**src/rtl/cmp_seq_ctrl_pkg.sv**
```systemverilog
// Shared definitions for the sequential digit comparator: FSM state
// encoding and helpers that size the digit counter from the operand width.
package cmp_seq_pkg;

    typedef enum logic [1:0] {
        IDLE = 2'd0,
        RUN  = 2'd1,
        DONE = 2'd2
    } state_t;

    // Number of 2-bit digits in a W-bit operand.
    function automatic int digits_of(input int w);
        return w / 2;
    endfunction

    // Digit counter width; never narrower than one bit so W=2 still has a counter.
    function automatic int cnt_width(input int w);
        int c;
        c = $clog2(w / 2);
        return (c < 1) ? 1 : c;
    endfunction

endpackage

```
**src/rtl/cmp_seq_ctrl_cmp2b.sv**
```systemverilog
// Combinational 2-bit unsigned comparator; the only compare datapath used
// by the sequential controller. Exactly one of eq/lt/gt is high.
module cmp2b (
    input  logic [1:0] x,
    input  logic [1:0] y,
    output logic       eq,
    output logic       lt,
    output logic       gt
);

    assign eq = (x == y);
    assign lt = (x < y);
    assign gt = (x > y);

endmodule

```
**src/rtl/cmp_seq_ctrl.sv**
```systemverilog
// Sequential W-bit unsigned comparator. Operands are captured on an accepted
// start and fed through the 2-bit comparator one digit per cycle, MSB digit
// first. The one-hot eq/lt/gt result is published together with a one-cycle
// done pulse and holds until the next accepted start.
//
// Handshake: start is a request sampled only while idle (busy=0, done=0);
// it is accepted on the rising edge where the FSM is in IDLE and start=1.
// Requests while busy or during the done cycle are dropped, not queued.
// done is a single-cycle strobe; eq/lt/gt are valid from that cycle until
// the next accepted start, and read 0 while busy.
module cmp_seq_ctrl
    import cmp_seq_pkg::*;
#(
    parameter int W          = 8,
    parameter bit EARLY_EXIT = 1'b1
) (
    input  logic         clk,
    input  logic         rst,
    input  logic         start,
    input  logic [W-1:0] a,
    input  logic [W-1:0] b,
    output logic         busy,
    output logic         done,
    output logic         eq,
    output logic         lt,
    output logic         gt
);

    localparam int             DIGITS   = digits_of(W);
    localparam int             CW       = cnt_width(W);
    localparam logic [CW-1:0]  CNT_INIT = CW'(DIGITS - 1);

    state_t        state;
    logic [W-1:0]  sa;
    logic [W-1:0]  sb;
    logic [CW-1:0] cnt;
    logic          decided;
    logic          dec_lt;
    logic          dec_gt;

    logic          d_eq;
    logic          d_lt;
    logic          d_gt;
    logic          digit_diff;
    logic          take_new;
    logic          nxt_decided;
    logic          nxt_lt;
    logic          nxt_gt;
    logic          last_digit;

    // The current MSB digit of each shift register is the comparator input.
    cmp2b u_cmp2b (
        .x  (sa[W-1:W-2]),
        .y  (sb[W-1:W-2]),
        .eq (d_eq),
        .lt (d_lt),
        .gt (d_gt)
    );

    // First unequal digit decides the result; later digits cannot override it.
    always_comb begin
        digit_diff  = ~d_eq;
        take_new    = ~decided & digit_diff;
        nxt_decided = decided | digit_diff;
        nxt_lt      = take_new ? d_lt : dec_lt;
        nxt_gt      = take_new ? d_gt : dec_gt;
        last_digit  = (cnt == '0) | (EARLY_EXIT & digit_diff);
    end

    // Controller FSM with registered handshake and result outputs.
    always_ff @(posedge clk) begin
        if (rst) begin
            state   <= IDLE;
            sa      <= '0;
            sb      <= '0;
            cnt     <= '0;
            decided <= 1'b0;
            dec_lt  <= 1'b0;
            dec_gt  <= 1'b0;
            busy    <= 1'b0;
            done    <= 1'b0;
            eq      <= 1'b0;
            lt      <= 1'b0;
            gt      <= 1'b0;
        end else begin
            case (state)
                IDLE: begin
                    done <= 1'b0;
                    if (start) begin
                        sa      <= a;
                        sb      <= b;
                        cnt     <= CNT_INIT;
                        decided <= 1'b0;
                        dec_lt  <= 1'b0;
                        dec_gt  <= 1'b0;
                        eq      <= 1'b0;
                        lt      <= 1'b0;
                        gt      <= 1'b0;
                        busy    <= 1'b1;
                        state   <= RUN;
                    end
                end
                RUN: begin
                    decided <= nxt_decided;
                    dec_lt  <= nxt_lt;
                    dec_gt  <= nxt_gt;
                    if (last_digit) begin
                        // Result becomes visible in the same cycle as done.
                        eq    <= ~nxt_decided;
                        lt    <= nxt_lt;
                        gt    <= nxt_gt;
                        busy  <= 1'b0;
                        done  <= 1'b1;
                        state <= DONE;
                    end else begin
                        sa  <= sa << 2;
                        sb  <= sb << 2;
                        cnt <= cnt - 1'b1;
                    end
                end
                DONE: begin
                    done  <= 1'b0;
                    state <= IDLE;
                end
                default: begin
                    busy  <= 1'b0;
                    done  <= 1'b0;
                    state <= IDLE;
                end
            endcase
        end
    end

endmodule
```
**config.mk**
```make
export PLATFORM = ihp-sg13g2
export DESIGN_NAME = cmp_seq_ctrl
export DESIGN_NICKNAME = d
export VERILOG_FILES = /design/src/rtl/cmp_seq_ctrl_pkg.sv /design/src/rtl/cmp_seq_ctrl_cmp2b.sv /design/src/rtl/cmp_seq_ctrl.sv
export SDC_FILE = /design/constraint.sdc
export NUM_CORES = 1
export LEC_CHECK = 0
export ABC_AREA = 1
export BUFFER_PORTS_ARGS = -buffer_cell sg13g2_buf_2
export CAP_MARGIN = 20
export CORE_MARGIN = 35
export CORE_UTILIZATION = 57
export DETAILED_ROUTE_END_ITERATION = 16
export GPL_ROUTABILITY_DRIVEN = 1
export PLACE_DENSITY_LB_ADDON = 0.1
export REMOVE_ABC_BUFFERS = 1
export SLEW_MARGIN = 20
export SYNTH_ARGS = -nofsm -noshare
export SYNTH_HDL_FRONTEND = slang
export SYNTH_SLANG_ARGS = --single-unit
```
**constraint.sdc**
```tcl
create_clock -name clk -period 1.25 [get_ports clk]
set_clock_uncertainty 0.1 [all_clocks]
set_input_delay 0.25 -clock clk [delete_from_list [all_inputs] [get_ports clk]]
set_output_delay 0.25 -clock clk [all_outputs]
set_load 0.01 [all_outputs]
```
==> flow_summary.ini, run 1 <==
[status]
status = finished clean

[drt]
drc_errors = 0
vias = 1373
ant_nets = 0
drt_wl_total_um = 5140
wl_metal3_um = 2010
dr.pass1.iters = 4
first_iter_violations = 70
metal2Wirelength_um = 2920
highest_layer = Metal4
wl_per_cell_um = 19.9
vias_per_cell = 5.32
routed-wl-metal4_um = 213

[synthesis]
syn_inst = 199
ys_ff_latch = 28
synth_cell_types = 18
synth_area_leaders = dfrbpq_1 (49%), nand2_1 (13%), nor2_1 (8.9%), a21oi_1 (6.2%), nor2b_1 (5.6%)
yosysSeqAreaShare_pct = 49.4
synth.avg_cell_area_um2 = 13.9
synth_top_cell_by_area = dfrbpq_1
yosys_warnings = 1
yosysTopAreaCellShare_pct = 49.4
synth_area_um2 = 2780

[power_and_ir_drop]
fin_total_pwr_mw = 1.97
p_leak_nw = 88.0
p_int_mw = 1.58
switchingPower_uw = 391
p_sw_share_pct = 19.8
power_density_nw_per_um2 = 611
irDropWorstVdd_mv = 6.96
sequentialPowerShare_pct = 68.2
clkPwrFrac_pct = 16.6
power_frac_comb_pct = 15.2

[place]
gp_congestion = 0.484
io_buffers = 23
dpl.hpwl_um = 4160
placedCellCount = 253
place_area_um2 = 3150
place_ws_ps = 112

[die]
num_rows = 17
die_width_um = 140
die_h_um = 140
die_area_um2 = 19500
num_io_pins = 24
initial_core_util_pct = 62.1
n_tap_cell = 0
design.core.area_um2 = 4470

[layout]
nets = 279
design_area_um2 = 3230
final_core_util_pct = 72.3
area_delta_synth_final_pct = 16.4
instances_no_fill = 258
antenna_cells = 0
drive_gt1_share_pct = 15.9

[sta]
setup_viol = 0
tns_ps = 0
worstMarginPinSlew_ps = 273
rsz0062_at_grt = false
layout_min_cycle_time_ps = 1120
slew_viol_final = 0
min_period_over_period_pct = 89.4
layout_setup_ws_ps = 133
drv_fanout = 0
hold_viol_final = 0
worst_hold_slack_ps = 145
slew_headroom_pct = 89.1
max_freq_ghz = 0.895

[setup_path]
startpoint_type = register
worstSetupEndpointType = register
worst-setup-path-type = reg2reg
startpoint = cnt[0]
worstPathArrival_ps = 1090
cp_max_fo = 4
cp_data_required_time_ps = 1230
r2r_start = cnt[0]
worst-r2r-setup-slack_ps = 130

[cts]
cts_max_path_buffers = 2
ctsHtreeMaxLevel = 2
postCtsSetupBuffers = 0
insertion_delay_ps = 200
cts.hold.buffers_added = 0
clk_pin_slew_worst_paths_ps = 50
clock-sinks = 28
cts-root-buf = buf_4
cts_repair_resize_count = 0
cts_tree = built
cts_made_buffers = 5

[global_route]
grt_pass1_vias = 1279
grt_overflow_total = 0
grt_max_degree = 9
grt_util_all_layers_pct = 3.58
grt_pass1_wl_um = 8010
antenna_found_initial = 0

[hold_path]
hold_path.class = in2reg
min_from = rst

[run]
maxCapViolCount = 0
==> placed cells by master (no fill, tap or decap), drive strengths merged <==
master,netlist,layout
o21ai,3,3
and2,1,1
inv,16,16
nand3,14,14
buf,9,41
nor3,2,2
a21oi,19,19
dfrbpq,28,28
nor2,37,37
nand2,52,52
tiehi,1,28
nor2b,17,17
==> power by group through the flow <==
stage                     clock network [mW]  logic [mW]  registers (mW)
after floorplan                            0       0.197            1.36
after global placement                     0       0.278            1.36
after detailed placement                   0       0.292            1.36
after CTS                              0.339       0.296            1.35
after global routing                   0.365       0.338            1.35
final                                  0.328       0.299            1.35
==> path summary, 6_finish.rpt <==
path | end | depth (start not counted)
max reg2reg | gt | 8
min reg2reg | sa[1] | 2
min | cnt[0] | 2
max | gt | 8
==> cell type report <==
type	instances	area [um2]
Inverter	16	96.2
Clock buffer	5	72.6
Tie cell	28	203
Sequential cell	28	1370
Fill cell	243	1240
Multi-Input combinational cell	145	1180
Timing Repair Buffer	36	308
==> Yosys cell counts <==
cell type	instances
a21oi_1	19
and2_1	1
buf_1	2
buf_2	4
buf_8	3
dfrbpq_1	28
inv_1	13
inv_2	2
inv_4	1
nand2_1	48
nand2_2	4
nand3_1	14
nor2_1	34
nor2_2	3
nor2b_1	17
nor3_1	2
o21ai_1	3
tiehi	1
==> registers in the layout, summed over array words and instances, names as in the netlist <==
name	cells
decided	1
dec_lt	1
sb	8
cnt	2
done	1
eq	1
busy	1
dec_gt	1
lt	1
sa	8
gt	1
state	2
==> critical path: stages, from the launching register on <==
cell and delay [ps]:
dfrbpq_1 200, nor2_1 130, nor2_2 70, nand3_1 70, buf_1 120, nand2_1 130
nand2_1 60, nand2_1 50, nor2_1 60
==> cell families after synthesis <==
group | share of synthesized area [%]
DFF | 49.4
buffers and inverters | 7.84
other | 0.261
AOI/OAI and AO/OA | 7.19
and+or+nand+nor | 35.3
==> per-layer routing <==
layer / up-vias / track usage, %
Metal1: 732 / -
Metal2: 599 / 9.58
Metal3: 42 / 5.21
Metal4: 0 / 0
Metal5: - / 0
No activity file was read; power rests on OpenSTA's default activity.
==> run 2, diff against run 1 <==
--- a/config.mk
+++ b/config.mk
@@ -5,7 +5,6 @@
 export SDC_FILE = /design/constraint.sdc
 export NUM_CORES = 1
 export LEC_CHECK = 0
-export ABC_AREA = 1
 export BUFFER_PORTS_ARGS = -buffer_cell sg13g2_buf_2
 export CAP_MARGIN = 20
 export CORE_MARGIN = 35
==> run 2 against run 1 <==
Compared with the run above: non-clock buffer count is 11 higher; largest power group unchanged; clock power is 2% higher; highest routed layer is now Metal5; fmax is 6.1% lower; critical path type unchanged; worst setup slack worse by 72 ps; total power is 2.1% higher; synthesized cell count is 11% lower; utilization is 3.4 points higher.
==> flow_summary.ini, run 2 <==
[status]
status = finished clean

[place]
dpl.hpwl_um = 4470
placedCellCount = 239
gp_congestion = 0.488
io_buffers = 23
place_ws_ps = 71.4

[drt]
dr.pass1.iters = 4
ant_nets = 0
drt_wl_total_um = 5570
drc_errors = 0
vias_per_cell = 5.81
routed-wl-metal4_um = 167
first_iter_violations = 46
wl_metal3_um = 2240
vias = 1418
metal2Wirelength_um = 3160
wl_per_cell_um = 22.8

[synthesis]
ys.flop_type = dfrbpq_1
synth_top_cell_by_area = dfrbpq_1
syn_inst = 177
yosysMostFrequentCell = dfrbpq_1
synth_commonest_cells = dfrbpq_1 (28), nand2_1 (21), o21ai_1 (19), a21oi_1 (16), nor2b_1 (14)
synth_cell_types = 26
synth.avg_cell_area_um2 = 16.0
synth_area_um2 = 2830
synth_area_leaders = dfrbpq_1 (49%), mux2_1 (7.7%), o21ai_1 (6.1%), nand2_1 (5.4%), a21oi_1 (5.1%)
yosys_warnings = 1
ys_ff_latch = 28
yosysTopAreaCellShare_pct = 48.6
yosysSeqAreaShare_pct = 48.6

[die]
die_h_um = 140
num_io_pins = 24
n_tap_cell = 0
design.core.area_um2 = 4500
die_width_um = 140
die_area_um2 = 19700
num_rows = 17
initial_core_util_pct = 62.7

[setup_path]
cp_data_required_time_ps = 1230
cp_max_fo = 5
startpoint_type = register
worst-setup-path-type = reg2reg
r2r_cells = 5
worstSetupEndpointType = register
worstPathArrival_ps = 1170
worst-r2r-setup-slack_ps = 60

[sta]
max_freq_ghz = 0.841
worstMarginPinSlew_ps = 236
tns_ps = 0
layout_min_cycle_time_ps = 1190
min_period_over_period_pct = 95.1
slew_headroom_pct = 90.6
setup_viol = 0
drv_fanout = 0
rsz0062_at_grt = false
hold_viol_final = 0
slew_viol_final = 0
layout_setup_ws_ps = 60.7

[layout]
nets = 265
instances_no_fill = 244
drive_gt1_share_pct = 15.6
antenna_cells = 0
fill_cells = 204
layout_commonest_cell = buf_2
area_delta_synth_final_pct = 20.6
reg.largest.list = sa: 8 flops, sb: 8 flops
final_cell_mix = buf_2 (29), dfrbpq_1 (28), tiehi (28), nand2_1 (21), o21ai_1 (19)
final_core_util_pct = 75.6
multi_input_area_um2 = 1300
regArea_um2 = 1370

[cts]
cts_max_path_buffers = 2
ctsHtreeMaxLevel = 2
cts-root-buf = buf_4
clock-sinks = 28
cts_tree = built
cts_made_buffers = 5
insertion_delay_ps = 200
postCtsSetupBuffers = 0
clk_pin_slew_worst_paths_ps = 50

[global_route]
grt_pass1_vias = 1398
grt_overflow_total = 0
grt_max_degree = 9
grt_pass1_wl_um = 8480
antenna_found_initial = 0
grt_util_all_layers_pct = 3.76

[run]
maxCapViolCount = 0

[hold_path]
holdPathStages = 2
hold_path.class = in2reg

[power_and_ir_drop]
irDropWorstVdd_mv = 5.30
fin_total_pwr_mw = 2.01
p_leak_nw = 85.9
power_density_nw_per_um2 = 591
-- run 2: cell types whose count changed after synthesis, sizes merged, moves of 3 or more --
cell	change
buf	+3
nand3	-4
o21ai	+16
nor2	-32
nand4	+10
a21oi	-3
inv	-9
mux2	+12
nand2	-31
or2	+4
-- run 2: logic make-up after synthesis --
group                  Yosys count  synth area share, %
buffers and inverters           19                 5.27
multiplexers                    12                 7.71
XOR/XNOR                         2                 1.03
AO/OA/AOI/OAI                   39                 13.0
AND/OR/NAND/NOR                 76                 24.1
flip-flops                      28                 48.6
other                            1                0.257
-- run 2: final timing paths --
check	from	endpoint
worst max-delay path	sb[6]	sb[6]
worst min-delay path	rst	sb[0]
worst max register to register	sb[6]	sb[6]
worst min register to register	sa[5]	sa[5]
-- run 2: repair_timing --
item                                    CTS  global route
endpoints found under the setup margin    0             5
hold buffers                              0             0
resized for setup                         0             2
-- run 2: stage by stage --
stage          area [um2]  hold slack, ps
2_1_floorplan        2910             168
4_1_cts              3400            93.3
5_1_grt              3410            89.9
3_3_place_gp         3330             185
6_report             3410            95.1
3_5_place_dp         3330             189
-- run 2: where the power goes --
group	total [mW]	internal [mW]	switching (mW)
Sequential	1.34	1.31	0.0301
Combinational	0.345	0.161	0.184
Clock	0.334	0.148	0.185
-- run 2: area by class of cell --
class | instances | share of cell area (%)
inverter | 7 | 1.12
clock buffer | 5 | 2.13
timing repair buffer | 47 | 12.3
multi-input combinational | 129 | 38.3
sequential | 28 | 40.3
tie | 28 | 5.97
-- run 2: worst max-delay path, cell delays in order, from the launching register on --
cell and delay, ps:
dfrbpq_1 200, xnor2_1 160, nand4_1 170, and2_1 180, buf_2 130, mux2_1 140
-- run 2: metal layers --
layer   share of wire (%)  GRT usage (%)
Metal4                3.0         0.0675
Metal5               0.18              0
Metal2                 57           9.87
Metal3                 40           5.56
==> run 3, diff against run 2 <==
--- a/config.mk
+++ b/config.mk
@@ -8,11 +8,11 @@
 export BUFFER_PORTS_ARGS = -buffer_cell sg13g2_buf_2
 export CAP_MARGIN = 20
 export CORE_MARGIN = 35
-export CORE_UTILIZATION = 57
+export CORE_UTILIZATION = 45
 export DETAILED_ROUTE_END_ITERATION = 16
 export GPL_ROUTABILITY_DRIVEN = 1
 export PLACE_DENSITY_LB_ADDON = 0.1
-export REMOVE_ABC_BUFFERS = 1
+export SKIP_CTS_REPAIR_TIMING = 1
 export SLEW_MARGIN = 20
 export SYNTH_ARGS = -nofsm -noshare
 export SYNTH_HDL_FRONTEND = slang
==> run 3 against run 2 <==
Compared with the run above: register-to-register slack better by 60 ps; sequential share of layout area hardly changed; global-route usage is 0.29 points lower; non-clock buffer count is 1 higher; via count is 5.9% lower; fmax is 5.7% higher; sequential power hardly changed; utilization is 18 points lower.
==> flow_summary.ini, run 3 (synthesis results as in run 2) <==
[cts]
insertion_delay_ps = 200
ctsHtreeMaxLevel = 2
clock-sinks = 28
cts_tree = built
clk_pin_slew_worst_paths_ps = 50
cts_max_path_buffers = 2
cts-root-buf = buf_4
cts_made_buffers = 5

[die]
num_io_pins = 24
n_tap_cell = 0
die_width_um = 149
die_area_um2 = 22300
die_h_um = 149
initial_core_util_pct = 47.5
num_rows = 20
design.core.area_um2 = 5950

[sta]
worstMarginPinSlew_ps = 274
min_period_over_period_pct = 90.0
worst_hold_slack_ps = 133
drv_fanout = 0
slew_headroom_pct = 89.1
slew_viol_final = 0
max_freq_ghz = 0.889
layout_min_cycle_time_ps = 1130
tns_ps = 0
rsz0062_at_grt = false
setup_viol = 0
hold_viol_final = 0

[status]
status = finished clean

[place]
placedCellCount = 240
place_area_um2 = 3330
gp_congestion = 0.502
dpl.hpwl_um = 4540
io_buffers = 23

[power_and_ir_drop]
power_density_nw_per_um2 = 588
p_leak_nw = 169
fin_total_pwr_mw = 2.00
irDropWorstVdd_mv = 3.76

[setup_path]
crit_chain = buf_1 -> nor2b_1 -> a221oi_1 -> nand4_1 -> o21ai_1
cp_data_required_time_ps = 1220
worst-r2r-setup-slack_ps = 120
critPathSlowestCell = nand4_1
worstPathArrival_ps = 1090
startpoint_type = register
r2r_start = sa[7]
worstSetupEndpointType = register
worst-setup-path-type = reg2reg
r2r_cells = 5
startpoint = sa[7]
slowest_delay_ps = 210
endpoint = lt
r2r_end = lt
cp_max_fo = 7

[layout]
multi_input_area_um2 = 1300
design_area_um2 = 3410
final_cell_mix = dfrbpq_1 (28), tiehi (28), buf_2 (26), nand2_1 (21), buf_1 (20)
regArea_um2 = 1370
antenna_cells = 0
fill_cells = 353
reg.largest.list = sa: 8 flops, sb: 8 flops
instances_no_fill = 245
drive_gt1_share_pct = 14.3
nets = 266
area_delta_synth_final_pct = 20.6

[drt]
vias = 1334
drc_errors = 0
drt_wl_total_um = 5540
vias_per_cell = 5.44
first_iter_violations = 133
ant_nets = 0
dr.pass1.iters = 4
wl_per_cell_um = 22.6

[global_route]
antenna_found_initial = 0
grt_overflow_total = 0
grt_util_all_layers_pct = 3.47
grt_pass1_vias = 1369
grt_pass1_wl_um = 8650
grt_max_degree = 9

[hold_path]
hold_path.class = in2reg

[run]
maxCapViolCount = 0
[run 3: per-stage QoR]
step	setup WS, ps	utilization, %
after floorplan	65.2	-
after global placement	78.7	55.9
after detailed placement	74.8	55.9
after CTS	58.8	57.1
after global routing	8.55	57.3
final	125	57.3
[run 3: worst min path at each step]
stage               startpoint  endpoint  cells past startpoint
global route              b[0]     sb[0]                      3
detailed placement       sa[3]     sa[3]                      2
global placement         sa[5]     sa[5]                      2
finish                    b[0]     sb[0]                      3
CTS                       b[0]     sb[0]                      3
floorplan                sa[3]     sa[3]                      2
[run 3: where the power goes]
part / internal (mW) / total, mW / switching (mW)
clock: 0.148 / 0.334 / 0.186
sequential: 1.31 / 1.34 / 0.0301
combinational: 0.157 / 0.335 / 0.178
total: 1.61 / 2.00 / 0.393
[run 3: critical path, delay by kind of cell (launching register included)]
| family | cells | cell delay [ps] |
|---|---|---|
| AND/OR/NAND/NOR | 2 | 310 |
| AO/OA/AOI/OAI | 2 | 270 |
| flip-flops | 1 | 200 |
| buffers and inverters | 1 | 130 |
[run 3: routing by layer]
metal   GRT usage (%)  share of wire, %  wire, um  vias up
Metal5              0                 0         0        -
Metal4              0              0.85        47        0
Metal2           8.98                59      3290      567
Metal3           5.28                40      2200       16
Metal1              -                 -         -      751
[run 3: cell type report]
class,instances,area share [%]
clock buffer,5,2.13
inverter,7,1.12
multi-input combinational,129,38.2
sequential,28,40.3
tie,28,5.96
timing repair buffer,48,12.3
